==> src/rtl/router_source.sv <==
// Transmit side of the router port: turns a frame command plus client header/payload
// words into destination word, tagged header words, length word and payload on D.
module router_source (
  input  logic        CLK,
  input  logic        RST,
  input  logic        CMD_VALID,
  output logic        CMD_READY,
  input  logic [7:0]  CMD_DEST,
  input  logic [3:0]  CMD_NHDR,
  input  logic [31:0] CMD_LEN,
  input  logic [63:0] IN_DATA,
  input  logic        IN_VALID,
  output logic        IN_READY,
  output logic [63:0] D,
  output logic        D_VALID,
  output logic        BUSY,
  output logic        DONE,
  output logic        ERR
);

  typedef enum logic [2:0] {
    S_IDLE = 3'd0,
    S_DEST = 3'd1,
    S_HDR  = 3'd2,
    S_LENW = 3'd3,
    S_PAY  = 3'd4
  } state_t;

  state_t      state, state_nx;
  logic [7:0]  dest, dest_nx;
  logic [3:0]  hdr_cnt, hdr_cnt_nx;
  logic [31:0] pay_cnt, pay_cnt_nx;
  logic [63:0] d_nx;
  logic        d_valid_nx, done_nx, err_nx;

  // Handshake readiness depends on the state alone, never on the client's valid.
  assign CMD_READY = (state == S_IDLE);
  assign BUSY      = (state != S_IDLE);
  assign IN_READY  = (state == S_HDR) || (state == S_PAY);

  always_ff @(posedge CLK or posedge RST) begin
    if (RST) begin
      state   <= S_IDLE;
      hdr_cnt <= 4'd0;
      pay_cnt <= 32'd0;
      D       <= 64'd0;
      D_VALID <= 1'b0;
      DONE    <= 1'b0;
      ERR     <= 1'b0;
    end else begin
      state   <= state_nx;
      hdr_cnt <= hdr_cnt_nx;
      pay_cnt <= pay_cnt_nx;
      D       <= d_nx;
      D_VALID <= d_valid_nx;
      DONE    <= done_nx;
      ERR     <= err_nx;
    end
  end

  always_ff @(posedge CLK) begin
    dest <= dest_nx;
  end

  always_comb begin
    state_nx   = state;
    dest_nx    = dest;
    hdr_cnt_nx = hdr_cnt;
    pay_cnt_nx = pay_cnt;
    d_nx       = D;
    d_valid_nx = 1'b0;
    done_nx    = 1'b0;
    err_nx     = 1'b0;
    case (state)
      S_IDLE: begin
        if (CMD_VALID) begin
          dest_nx    = CMD_DEST;
          hdr_cnt_nx = CMD_NHDR;
          pay_cnt_nx = CMD_LEN;
          if (CMD_LEN == 32'd0) err_nx = 1'b1;
          else                  state_nx = S_DEST;
        end
      end
      S_DEST: begin
        d_nx       = {56'h0, dest};
        d_valid_nx = 1'b1;
        state_nx   = (hdr_cnt != 4'd0) ? S_HDR : S_LENW;
      end
      S_HDR: begin
        if (IN_VALID) begin
          d_nx       = {8'h01, IN_DATA[55:0]};
          d_valid_nx = 1'b1;
          hdr_cnt_nx = hdr_cnt - 4'd1;
          if (hdr_cnt == 4'd1) state_nx = S_LENW;
        end
      end
      S_LENW: begin
        // The payload counter still holds the untouched length here.
        d_nx       = {32'h0, pay_cnt};
        d_valid_nx = 1'b1;
        state_nx   = S_PAY;
      end
      S_PAY: begin
        if (IN_VALID) begin
          d_nx       = IN_DATA;
          d_valid_nx = 1'b1;
          pay_cnt_nx = pay_cnt - 32'd1;
          if (pay_cnt == 32'd1) begin
            done_nx  = 1'b1;
            state_nx = S_IDLE;
          end
        end
      end
      default: state_nx = S_IDLE;
    endcase
  end

endmodule

==> config.mk <==
export PLATFORM = asap7
export DESIGN_NAME = router_source
export DESIGN_NICKNAME = d
export VERILOG_FILES = /design/src/rtl/router_source.sv
export SDC_FILE = /design/constraint.sdc
export NUM_CORES = 1
export LEC_CHECK = 0
export ABC_CLOCK_PERIOD_IN_PS = 245
export BUFFER_PORTS_ARGS = -buffer_cell BUFx3_ASAP7_75t_R
export CORE_MARGIN = 1
export CORE_UTILIZATION = 40
export CORNER = BC
export CTS_CLUSTER_DIAMETER = 20
export DETAILED_ROUTE_END_ITERATION = 8
export PLACE_DENSITY = 0.66
export SYNTH_ARGS = -nofsm -noshare
export SYNTH_HDL_FRONTEND = slang
export SYNTH_SLANG_ARGS = --single-unit
==> constraint.sdc <==
# times in ps, capacitances in fF
create_clock -name CLK -period 245 [get_ports CLK]
set_input_delay 73.5 -clock CLK [delete_from_list [all_inputs] [get_ports CLK]]
set_output_delay 73.5 -clock CLK [all_outputs]
set_load 1 [all_outputs]
==> summary.md, run 1 <==
| Metric | Value |
|---|---|
| Kind of critical path | reg2out |
| Post-synthesis async set-or-reset flop share | between 90% and 100% |
| Lkg Pwr | 67.5 nW |
| CP Capture Type | output port |
| Cells after Synth | 684 |
| Hold Buf Count CTS | 0 |
| Area grow syn2layout | 32.0% |
| Slew Viols, Final | 0 |
| Largest area contributor in the netlist | DFFASRHQNx1 |
| Setup TNS | -3.89 ps |
| Global-route wire length before repair | 3700 um |
| Largest net degree at the start of global routing | 45 |
| CTS tree | done |
| RSZ-0062 raised after global routing | yes |
| CP arrival | between 150 and 200 ps |
| Die height | about 17 um |
| PnR Total Power | roughly 1.9 mW |
| Max_cap viols | 0 |
| GRT Util Overall | between 9 and 10% |
| Final period util | 102% |
| Synth area leaders | DFFASRHQNx1 (43%), AO21x1 (6.3%), AND3x1 (6.1%), INVx1 (5.8%), AOI22x1 (4.2%) |
| Skew final | about 3.8 ps |
| Failing checks | negative setup slack |
| Clock transition at the registers of the reported paths | 12 ps |
| Commonest cells post-synth | INVx1 (124), DFFASRHQNx1 (106), AO21x1 (67), AND3x1 (65), BUFx2 (47) |
| Clock Tree Buf Depth | 2 |
| Post-synthesis sequential area ratio | 45.6% |
| Initial core utilization | ~40% |
| Total die area | 298 um2 |
| Number of setup violations in the final report | 1 |
| Routed WL | ~2400 um |
| Post-DP HPWL | about 1800 um |
| GRT Residual Overflow | 0 |
| Seq cells post-synth | 114 |
| Pwr/cell area | ~15000 mW/mm2 |
| # rows | 56 |
| Clk sinks | between 100 and 150 |
| Residual DRC | 0 |
| Clock root cell | BUFx4 |
| Post-Place Worst Slack | between 15 and 20 ps |
| Crit-path max FO | 4 |
| CTS Buf Count | 17 |
| Vias/cell | between 7 and 8 |
| Die Wd | approximately 17 um |
| Tmin final | between 200 and 250 ps |
| Routability cong. | approximately 0.57 |
| Final hold violation count | 0 |
| First drt pass iteration count | 4 |
| I/O Buffers | between 150 and 200 |
| Fraction of layout cells with a size suffix above 1 | approximately a third |
| Skew-Pair Late Insertion Delay | a little over 60 ps |
| Vias in the first global route | around 7.2k |
| HP Class | in2async |
| Most common cell in the netlist | INVx1 |
| DR WL/cell | approximately 2.2 um |
| Measured slew at the worst slew-check pin | between 80 and 90 ps |
| Htree depth | 4 |
| Min Hold Slack | between 20 and 25 ps |
| Violation count after the first detailed-routing iteration | 242 |
| Worst setup SP type | flip-flop |
| Core ar. | ~230 um2 |
| Slew headroom | roughly 73% |
| Post-synth top area share | around 43% |
| Most used DFF post-synth | DFFASRHQNx1 |
| Worst setup margin | -3.89 ps |
| Fin nets | 1092 |
| # diodes | 0 |
| Vias | 7828 |
| Cell Area, Synth | a little over 90 um2 |
| Fmax | 4.02 GHz |
| Status | finished, violations left |
| Final ANT Viol Nets | 0 |
| Top Ports | roughly 180 |
| Syn Area/Cell | ~0.14 um2 |
| Worst EP required | 172 ps |
| Netlist cell types | 33 |
| IR drop worst, VDD | approximately 0.0056 V |
| Yosys warning count | 1 |
[state kept, by name, summed over array words and instances (netlist names)]
signal   cells
pay_cnt     32
ERR          1
state        3
D_VALID      1
dest         8
DONE         1
hdr_cnt      4
D           64
[logic make-up after synthesis]
kind of cell | share of synthesized area, %
other | 0.0470
AOI/OAI and AO/OA | 26.5
buffers and inverters | 9.94
xor gates and xnor gates | 0.172
and+or+nand+nor | 17.7
DFF | 45.6
[power by group]
group | switching (mW) | internal, mW | total [mW]
sequential | 0.0360 | 0.641 | 0.677
combinational | 0.178 | 0.192 | 0.370
clock | 0.373 | 0.432 | 0.805
[per-stage QoR]
step                util, %  instance area (um2)  instances
floorplan                 -                 97.7        789
finish                 53.4                  123       1105
CTS                    53.4                  123       1104
global placement       50.6                  117       1066
detailed placement     50.6                  117       1066
global route           53.4                  123       1105
[cell type report]
type | count | area (um2)
clock buffers | 17 | 3.37
well taps | 112 | 3.27
repair buffers | 223 | 19.9
tie cells | 106 | 4.64
fillers | 1298 | 107
inverters | 125 | 5.53
clock inverters | 15 | 2.36
flip-flops and latches | 114 | 42.5
multi-input cells | 393 | 41.4
[layer usage]
layer / GRT usage [%] / routed length (um)
M2: 22.2 / 921
M3: 18.5 / 1150
M4: 3.03 / 224
M5: 4.06 / 142
M6: 0 / 0
M7: 0 / 0
[path summary, 6_finish.rpt]
| kind | start | cells after the start | to | slack (ps) |
|---|---|---|---|---|
| min in group CLK | CMD_DEST[6] | 2 | dest[6] | 23 |
| worst min-delay path | RST | 2 | D[41] | 22 |
| max in group asynchronous | RST | 3 | pay_cnt[26] | 149 |
| worst max register to register | state[0] | 7 | pay_cnt[13] | 12 |
| worst max-delay path | state[0] | 3 | IN_READY | -4 |
| worst min register to register | D[6] | 1 | D[6] | 39 |
[what timing repair did]
action                                  in CTS  in global routing
endpoints found under the setup margin       3                  2
pin swaps                                    2                  2
gates resized for setup                      3                  0
setup buffers                                6                  1
[critical path: stages (launching register included)]
cell and delay (ps):
DFFASRHQNx1 53, AND2x2 22, AO22x2 22, BUFx3 15
[placed cells by master (no fill, tap or decap), types with 2 or more instances in the layout]
| cell | netlist | layout |
|---|---|---|
| AND2x2 | 13 | 13 |
| AND2x4 | 2 | 2 |
| AND3x1 | 65 | 65 |
| AND4x1 | 17 | 17 |
| AND5x1 | 9 | 9 |
| AO21x1 | 67 | 67 |
| AO221x1 | 24 | 24 |
| AO22x1 | 9 | 8 |
| AO32x1 | 4 | 4 |
| AOI211x1 | 3 | 3 |
| AOI21x1 | 10 | 10 |
| AOI22x1 | 27 | 27 |
| BUFx10 | 0 | 16 |
| BUFx3 | 4 | 216 |
| BUFx6f | 0 | 7 |
| CKINVDCx5p33 | 0 | 3 |
| DFFASRHQNx1 | 106 | 106 |
| DFFHQNx1 | 8 | 8 |
| INVx1 | 124 | 121 |
| INVx2 | 1 | 4 |
| INVx3 | 0 | 3 |
| INVx4 | 0 | 3 |
| INVx6 | 0 | 4 |
| NAND2x1 | 17 | 16 |
| NOR2x1 | 11 | 11 |
| OA211x2 | 14 | 14 |
| OA21x2 | 33 | 33 |
| OAI21x1 | 20 | 20 |
| OAI22x1 | 2 | 2 |
| OR2x2 | 8 | 8 |
| OR3x1 | 19 | 19 |
| OR4x1 | 7 | 7 |
| OR5x1 | 8 | 8 |
| TIEHIx1 | 1 | 106 |
No activity file was read; power rests on OpenSTA's default activity.
==> run 2: changes to the inputs <==
Settings changed: BUFFER_PORTS_ARGS -buffer_cell BUFx3_ASAP7_75t_R to -buffer_cell BUFx2_ASAP7_75t_R.
==> summary.md, run 2 (synthesized netlist as in run 1, its figures left out) <==
| Metric | Value |
|---|---|
| Lkg Pwr | ~65 nW |
| Skew final | 3.61 ps |
| Cells along the critical path | AND2x4, AO22x2, BUFx3 |
| CP Capture Type | output port |
| R2R setup slack | roughly 15 ps |
| GRT Residual Overflow | 0 |
| Sw frac | just under 30% |
| Fin nets | 1098 |
| Commonest non-fill, non-tap cell in the layout | BUFx2 |
| Post-route cell area | between 100 and 150 um2 |
| Wl on M2 | a little over 900 um |
| Residual DRC | 0 |
| Vias | just under 8k |
| Worst setup margin | -0.642 ps |
| First drt pass iteration count | 4 |
| Crit-path max FO | 4 |
| Reg-to-Reg End | D[44] |
| GRT Util Overall | under 10% |
| IR drop worst, VDD | 0.00537 V |
| I/O Buffers | 181 |
| Slew headroom | 77.3% |
| Clock Tree Buf Depth | 2 |
| Psw | 0.561 mW |
| Violation count after the first detailed-routing iteration | 221 |
| Fillers | ~1.3k |
| # diodes | 0 |
| Critical Path Sink | IN_READY |
| Top Registers | D: 64 flops, pay_cnt: 32 flops, dest: 8 flops |
| M4 Wirelength | 237 um |
| Clock transition at the registers of the reported paths | between 10 and 15 ps |
| Die Wd | about 17 um |
| Tmin final | roughly 250 ps |
| Clock root cell | BUFx4 |
| HP Class | in2reg |
| Largest stage delay, worst path | just under 50 ps |
| Initial core utilization | a little over 40% |
| Measured slew at the worst slew-check pin | between 70 and 80 ps |
| PnR Total Power | approximately 1.9 mW |
| CP arrival | around 170 ps |
| Global-route wire length before repair | 3730 um |
| Status | finished, violations left |
| Final hold violation count | 0 |
| Post-DP HPWL | 1840 um |
| Top Ports | ~180 |
| DR WL/cell | 2.19 um |
| # rows | 56 |
| Pwr/cell area | about 16000 mW/mm2 |
| Routed WL | around 2400 um |
| RSZ-0062 raised after global routing | yes |
| FF-to-FF path depth | 8 |
| Core ar. | 230 um2 |
| Final cell count without fillers | about 1.1k |
| Kind of critical path | reg2out |
| WP depth | 3 |
| Inst Count DP | 1071 |
| Setup TNS | -0.642 ps |
| Failing checks | negative setup slack |
| Fraction of layout cells with a size suffix above 1 | about a third |
| Hold_sp | CMD_DEST[3] |
| Reg2reg start | state[1] |
| CP max-delay cell | DFFASRHQNx1 |
| Vias/cell | about 7.1 |
| CTS Buf Count | 17 |
| Largest net degree at the start of global routing | 36 |
| CTS tree | done |
| Final ANT Viol Nets | 0 |
| Number of setup violations in the final report | 1 |
| Clk sinks | 114 |
| Fin util | ~53% |
| CP startpoint | state[0] |
| Total die area | between 200 and 300 um2 |
| CP bufs+invs | 1 |
| Slew Viols, Final | 0 |
| Register area | 42.5 um2 |
| Multi-input gate area | 41.4 um2 |
| Clk network pwr share | 46.2% |
| Worst setup SP type | flip-flop |
| Cell-internal power | about 1.3 mW |
| Commonest non-fill, non-tap cells in the layout | BUFx2 (179), INVx1 (121), DFFASRHQNx1 (106), TIEHIx1 (106), AO21x1 (67) |
| Comb pwr share | between 10% and 20% |
| Final period util | 100% |
| Hold Buf Count CTS | 0 |
| Area grow syn2layout | 29.9% |
| Routability cong. | between 0.5 and 0.6 |
| Power share of the sequential group | between 30% and 40% |
| Top Family by Delay on Critical Path | flip-flops |
| Fmax | 4.07 GHz |
| Routed length on M3 | 1170 um |
| Biggest register | D |
| Dpl cell area | approximately 110 um2 |
| Worst EP required | roughly 170 ps |
| Flip-flop count of the largest register after layout | 64 |
| Die height | ~17 um |
| Max_cap viols | 0 |
| Vias in the first global route | just over 7k |
| Htree depth | 4 |
| Skew-Pair Late Insertion Delay | a little over 60 ps |
==> run 2: changes by cell type in the layout (fill, tap and decap cells not counted), moves of 3 or more <==
cell and delta:
INVx3 -3, BUFx6f +4, BUFx3 -177, CKINVDCx5p33 -3
BUFx12 +4, BUFx2 +179
==> run 2: what timing repair did <==
item | 4_1_cts | 5_1_grt
setup endpoints to repair | 3 | 2
setup buffers | 8 | 0
pin swaps | 4 | 1
gates resized for setup | 4 | 1
cloned | 0 | 0
==> run 2: power by group through the flow <==
stage | Clock [mW] | Combinational [mW] | Sequential, mW
after CTS | 0.885 | 0.346 | 0.674
after global routing | 0.911 | 0.364 | 0.677
after detailed placement | 0 | 0.345 | 0.687
after global placement | 0 | 0.344 | 0.686
after floorplan | 0 | 0.210 | 0.694
final | 0.876 | 0.346 | 0.675
==> run 2: metal layers <==
| metal | share of wire (%) | global-route usage (%) | vias up |
|---|---|---|---|
| M1 | - | - | 2898 |
| M2 | 37 | 22.8 | 4300 |
| M3 | 48 | 19.2 | 543 |
| M4 | 9.8 | 2.84 | 131 |
| M5 | 4.7 | 3.56 | 0 |
| M6 | 0 | 0 | 0 |
| M7 | 0 | 0 | - |
==> run 2: layout make-up <==
type	count	share of cell area (%)
clock inverters	11	1.10
tie cells	106	3.83
repair buffers	229	14.9
inverters	125	4.57
clock buffers	21	3.55
flip-flops and latches	114	35.1
well taps	112	2.70
multi-input cells	393	34.2
==> run 2: worst min path at each step <==
| stage | end | depth (start not counted) |
|---|---|---|
| floorplan | D[0] | 1 |
| global placement | D[5] | 1 |
| detailed placement | D[7] | 1 |
| CTS | dest[3] | 2 |
| global route | dest[3] | 2 |
| finish | dest[3] | 2 |
==> run 2: worst register-to-register path: stages, from the launching register on <==
cell and delay [ps]:
DFFASRHQNx1 50, AND2x4 21, BUFx3 17, AND2x4 21, AOI22x1 15, INVx2 14
BUFx6f 20, AND3x1 44, AO21x1 12
==> run 2: through the flow <==
stage                     hold WS, ps  worst slack (ps)
final                            23.7            -0.642
after global routing             20.4             -8.18
after CTS                        23.0             -4.59
after detailed placement         39.5              15.0
after floorplan                  38.0              14.7
after global placement           39.3              17.4
==> run 3: changes to the inputs <==
Settings changed: CTS_CLUSTER_DIAMETER 20 to default, TNS_END_PERCENT from default to 5.
==> summary.md, run 3 (synthesized netlist as in run 1, its figures left out) <==
| Metric | Value |
|---|---|
| Status | finished, violations left |
| Failing checks | negative setup slack |
| Initial core utilization | between 40% and 50% |
| Slew Viols, Final | 0 |
| Routability cong. | a little under 0.6 |
| R2R setup slack | 16 ps |
| GRT Util Overall | 9.83% |
| Measured slew at the worst slew-check pin | 73.1 ps |
| Hold_sp | CMD_DEST[3] |
| Routed WL | roughly 2400 um |
| Sw frac | between 20% and 30% |
| I/O Buffers | approximately 180 |
| IR drop worst, VDD | approximately 0.0054 V |
| Vias/cell | slightly above 7 |
| Clk network pwr share | between 40% and 50% |
| Max_cap viols | 0 |
| Kind of critical path | reg2out |
| Final cell count without fillers | between 1k and 1.5k |
| CP startpoint | state[0] |
| Final period util | 101% |
| Lkg Pwr | roughly 65 nW |
| Largest stage delay, worst path | approximately 49 ps |
| Skew-Pair Late Insertion Delay | 62 ps |
| CTS tree | done |
| Pwr/cell area | ~16000 mW/mm2 |
| Post-Place Worst Slack | ~15 ps |
| Worst setup margin | -1.74 ps |
| Largest net degree at the start of global routing | 36 |
| PnR Total Power | about 1.9 mW |
| Tmin final | ~250 ps |
| Fin nets | around 1.1k |
| Top Ports | 182 |
| Area grow syn2layout | 29.8% |
| Commonest non-fill, non-tap cells in the layout | BUFx2 (179), INVx1 (121), DFFASRHQNx1 (106), TIEHIx1 (106), AO21x1 (67) |
| CP max-delay cell | DFFASRHQNx1 |
| Clock root cell | BUFx4 |
| First drt pass iteration count | 4 |
| Clock Tree Buf Depth | 2 |
| Residual DRC | 0 |
| Flip-flop count of the largest register after layout | 64 |
| Reg-to-Reg End | D[44] |
| Core ar. | ~230 um2 |
| # rows | 56 |
| Comb pwr share | between 10% and 20% |
| Htree depth | 4 |
| Final ANT Viol Nets | 0 |
| Final hold violation count | 0 |
| Worst setup SP type | flip-flop |
| CTS Buf Count | 17 |
| Biggest register | D |
| Vias | 7857 |
| Clock transition at the registers of the reported paths | about 12 ps |
| GRT Residual Overflow | 0 |
| Post-DP HPWL | 1840 um |
| DR WL/cell | 2.19 um |
| Fraction of layout cells with a size suffix above 1 | 33.9% |
| Die height | about 17 um |
| Vias in the first global route | around 7.3k |
| Clk sinks | approximately 110 |
| Reg2reg start | state[1] |
| RSZ-0062 raised after global routing | yes |
| Worst EP required | 172 ps |
| Crit-path max FO | 4 |
| Min Hold Slack | about 24 ps |
| Power share of the sequential group | about 36% |
| Violation count after the first detailed-routing iteration | approximately 230 |
| Die Wd | approximately 17 um |
| Cells along the critical path | AND2x4, AO22x2, BUFx3 |
| CP Capture Type | output port |
| Psw | ~0.56 mW |
| Top Registers | D: 64 flops, pay_cnt: 32 flops, dest: 8 flops |
| HP Class | in2reg |
| Global-route wire length before repair | 3730 um |
| WHS Endpoint | dest[3] |
| FF-to-FF path depth | 8 |
| Slew headroom | between 70 and 80% |
| Commonest non-fill, non-tap cell in the layout | BUFx2 |
| Top Family by Delay on Critical Path | flip-flops |
| CP arrival | 173 ps |
| Total die area | a little under 300 um2 |
| Cell-internal power | approximately 1.3 mW |
| Inst Count DP | 1071 |
| Fmax | between 4 and 5 GHz |
| Hold Buf Count CTS | 0 |
| # diodes | 0 |
| Number of setup violations in the final report | 1 |
| CP bufs+invs | 1 |
| Hold path cells | 2 |
| Skew final | roughly 3.5 ps |
-- run 3: cell types whose count changed in the layout (fill, tap and decap cells not counted), sizes merged --
cell  previous run  this run
BUF            250       248
-- run 3: worst max-delay path by stage --
stage	end	cells after the start
finish	IN_READY	3
CTS	IN_READY	3
floorplan	IN_READY	5
detailed placement	pay_cnt[26]	7
global route	IN_READY	3
global placement	pay_cnt[13]	7
-- run 3: power groups by stage --
stage          registers [mW]  clock network [mW]  logic, mW
3_3_place_gp            0.686                   0      0.344
6_report                0.674               0.877      0.346
4_1_cts                 0.674               0.885      0.346
5_1_grt                 0.677               0.911      0.364
3_5_place_dp            0.687                   0      0.345
2_1_floorplan           0.694                   0      0.210
-- run 3: routing by layer --
metal  wire, um  part of all wire [%]  vias to the layer above  GRT usage, %
M2          909                    37                     4271          22.8
M6            0                     0                        0             0
M1            -                     -                     2894             -
M5          113                   4.7                        0          3.56
M7            0                     0                        -             0
M4          238                   9.8                      130          2.84
M3         1170                    48                      562          19.2
-- run 3: through the flow --
stage | util (%) | setup TNS [ps] | instance area, um2
CTS | 52.5 | -5.69 | 121
global placement | 49.8 | 0 | 115
detailed placement | 49.8 | 0 | 115
global route | 52.5 | -12.5 | 121
floorplan | - | 0 | 97.7
finish | 52.5 | -1.74 | 121
-- run 3: repair_timing --
| item | in CTS | in global routing |
|---|---|---|
| gates resized for setup | 4 | 1 |
| pin swaps | 3 | 2 |
| setup buffers | 6 | 0 |
| setup endpoints to repair | 3 | 2 |
-- run 3: layout make-up --
type | instances | area [um2]
clock buffers | 21 | 4.30
clock inverters | 11 | 1.33
fillers | 1287 | 109
inverters | 125 | 5.53
multi-input cells | 393 | 41.4
flip-flops and latches | 114 | 42.5
well taps | 112 | 3.27
tie cells | 106 | 4.64
repair buffers | 227 | 17.9
-- run 3: worst reg2reg max path: stages (launching register included) --
cell	delay [ps]
DFFASRHQNx1	50
AND2x4	21
BUFx3	17
AND2x4	21
AOI22x1	15
INVx2	14
BUFx6f	20
AND3x1	43
AO21x1	12
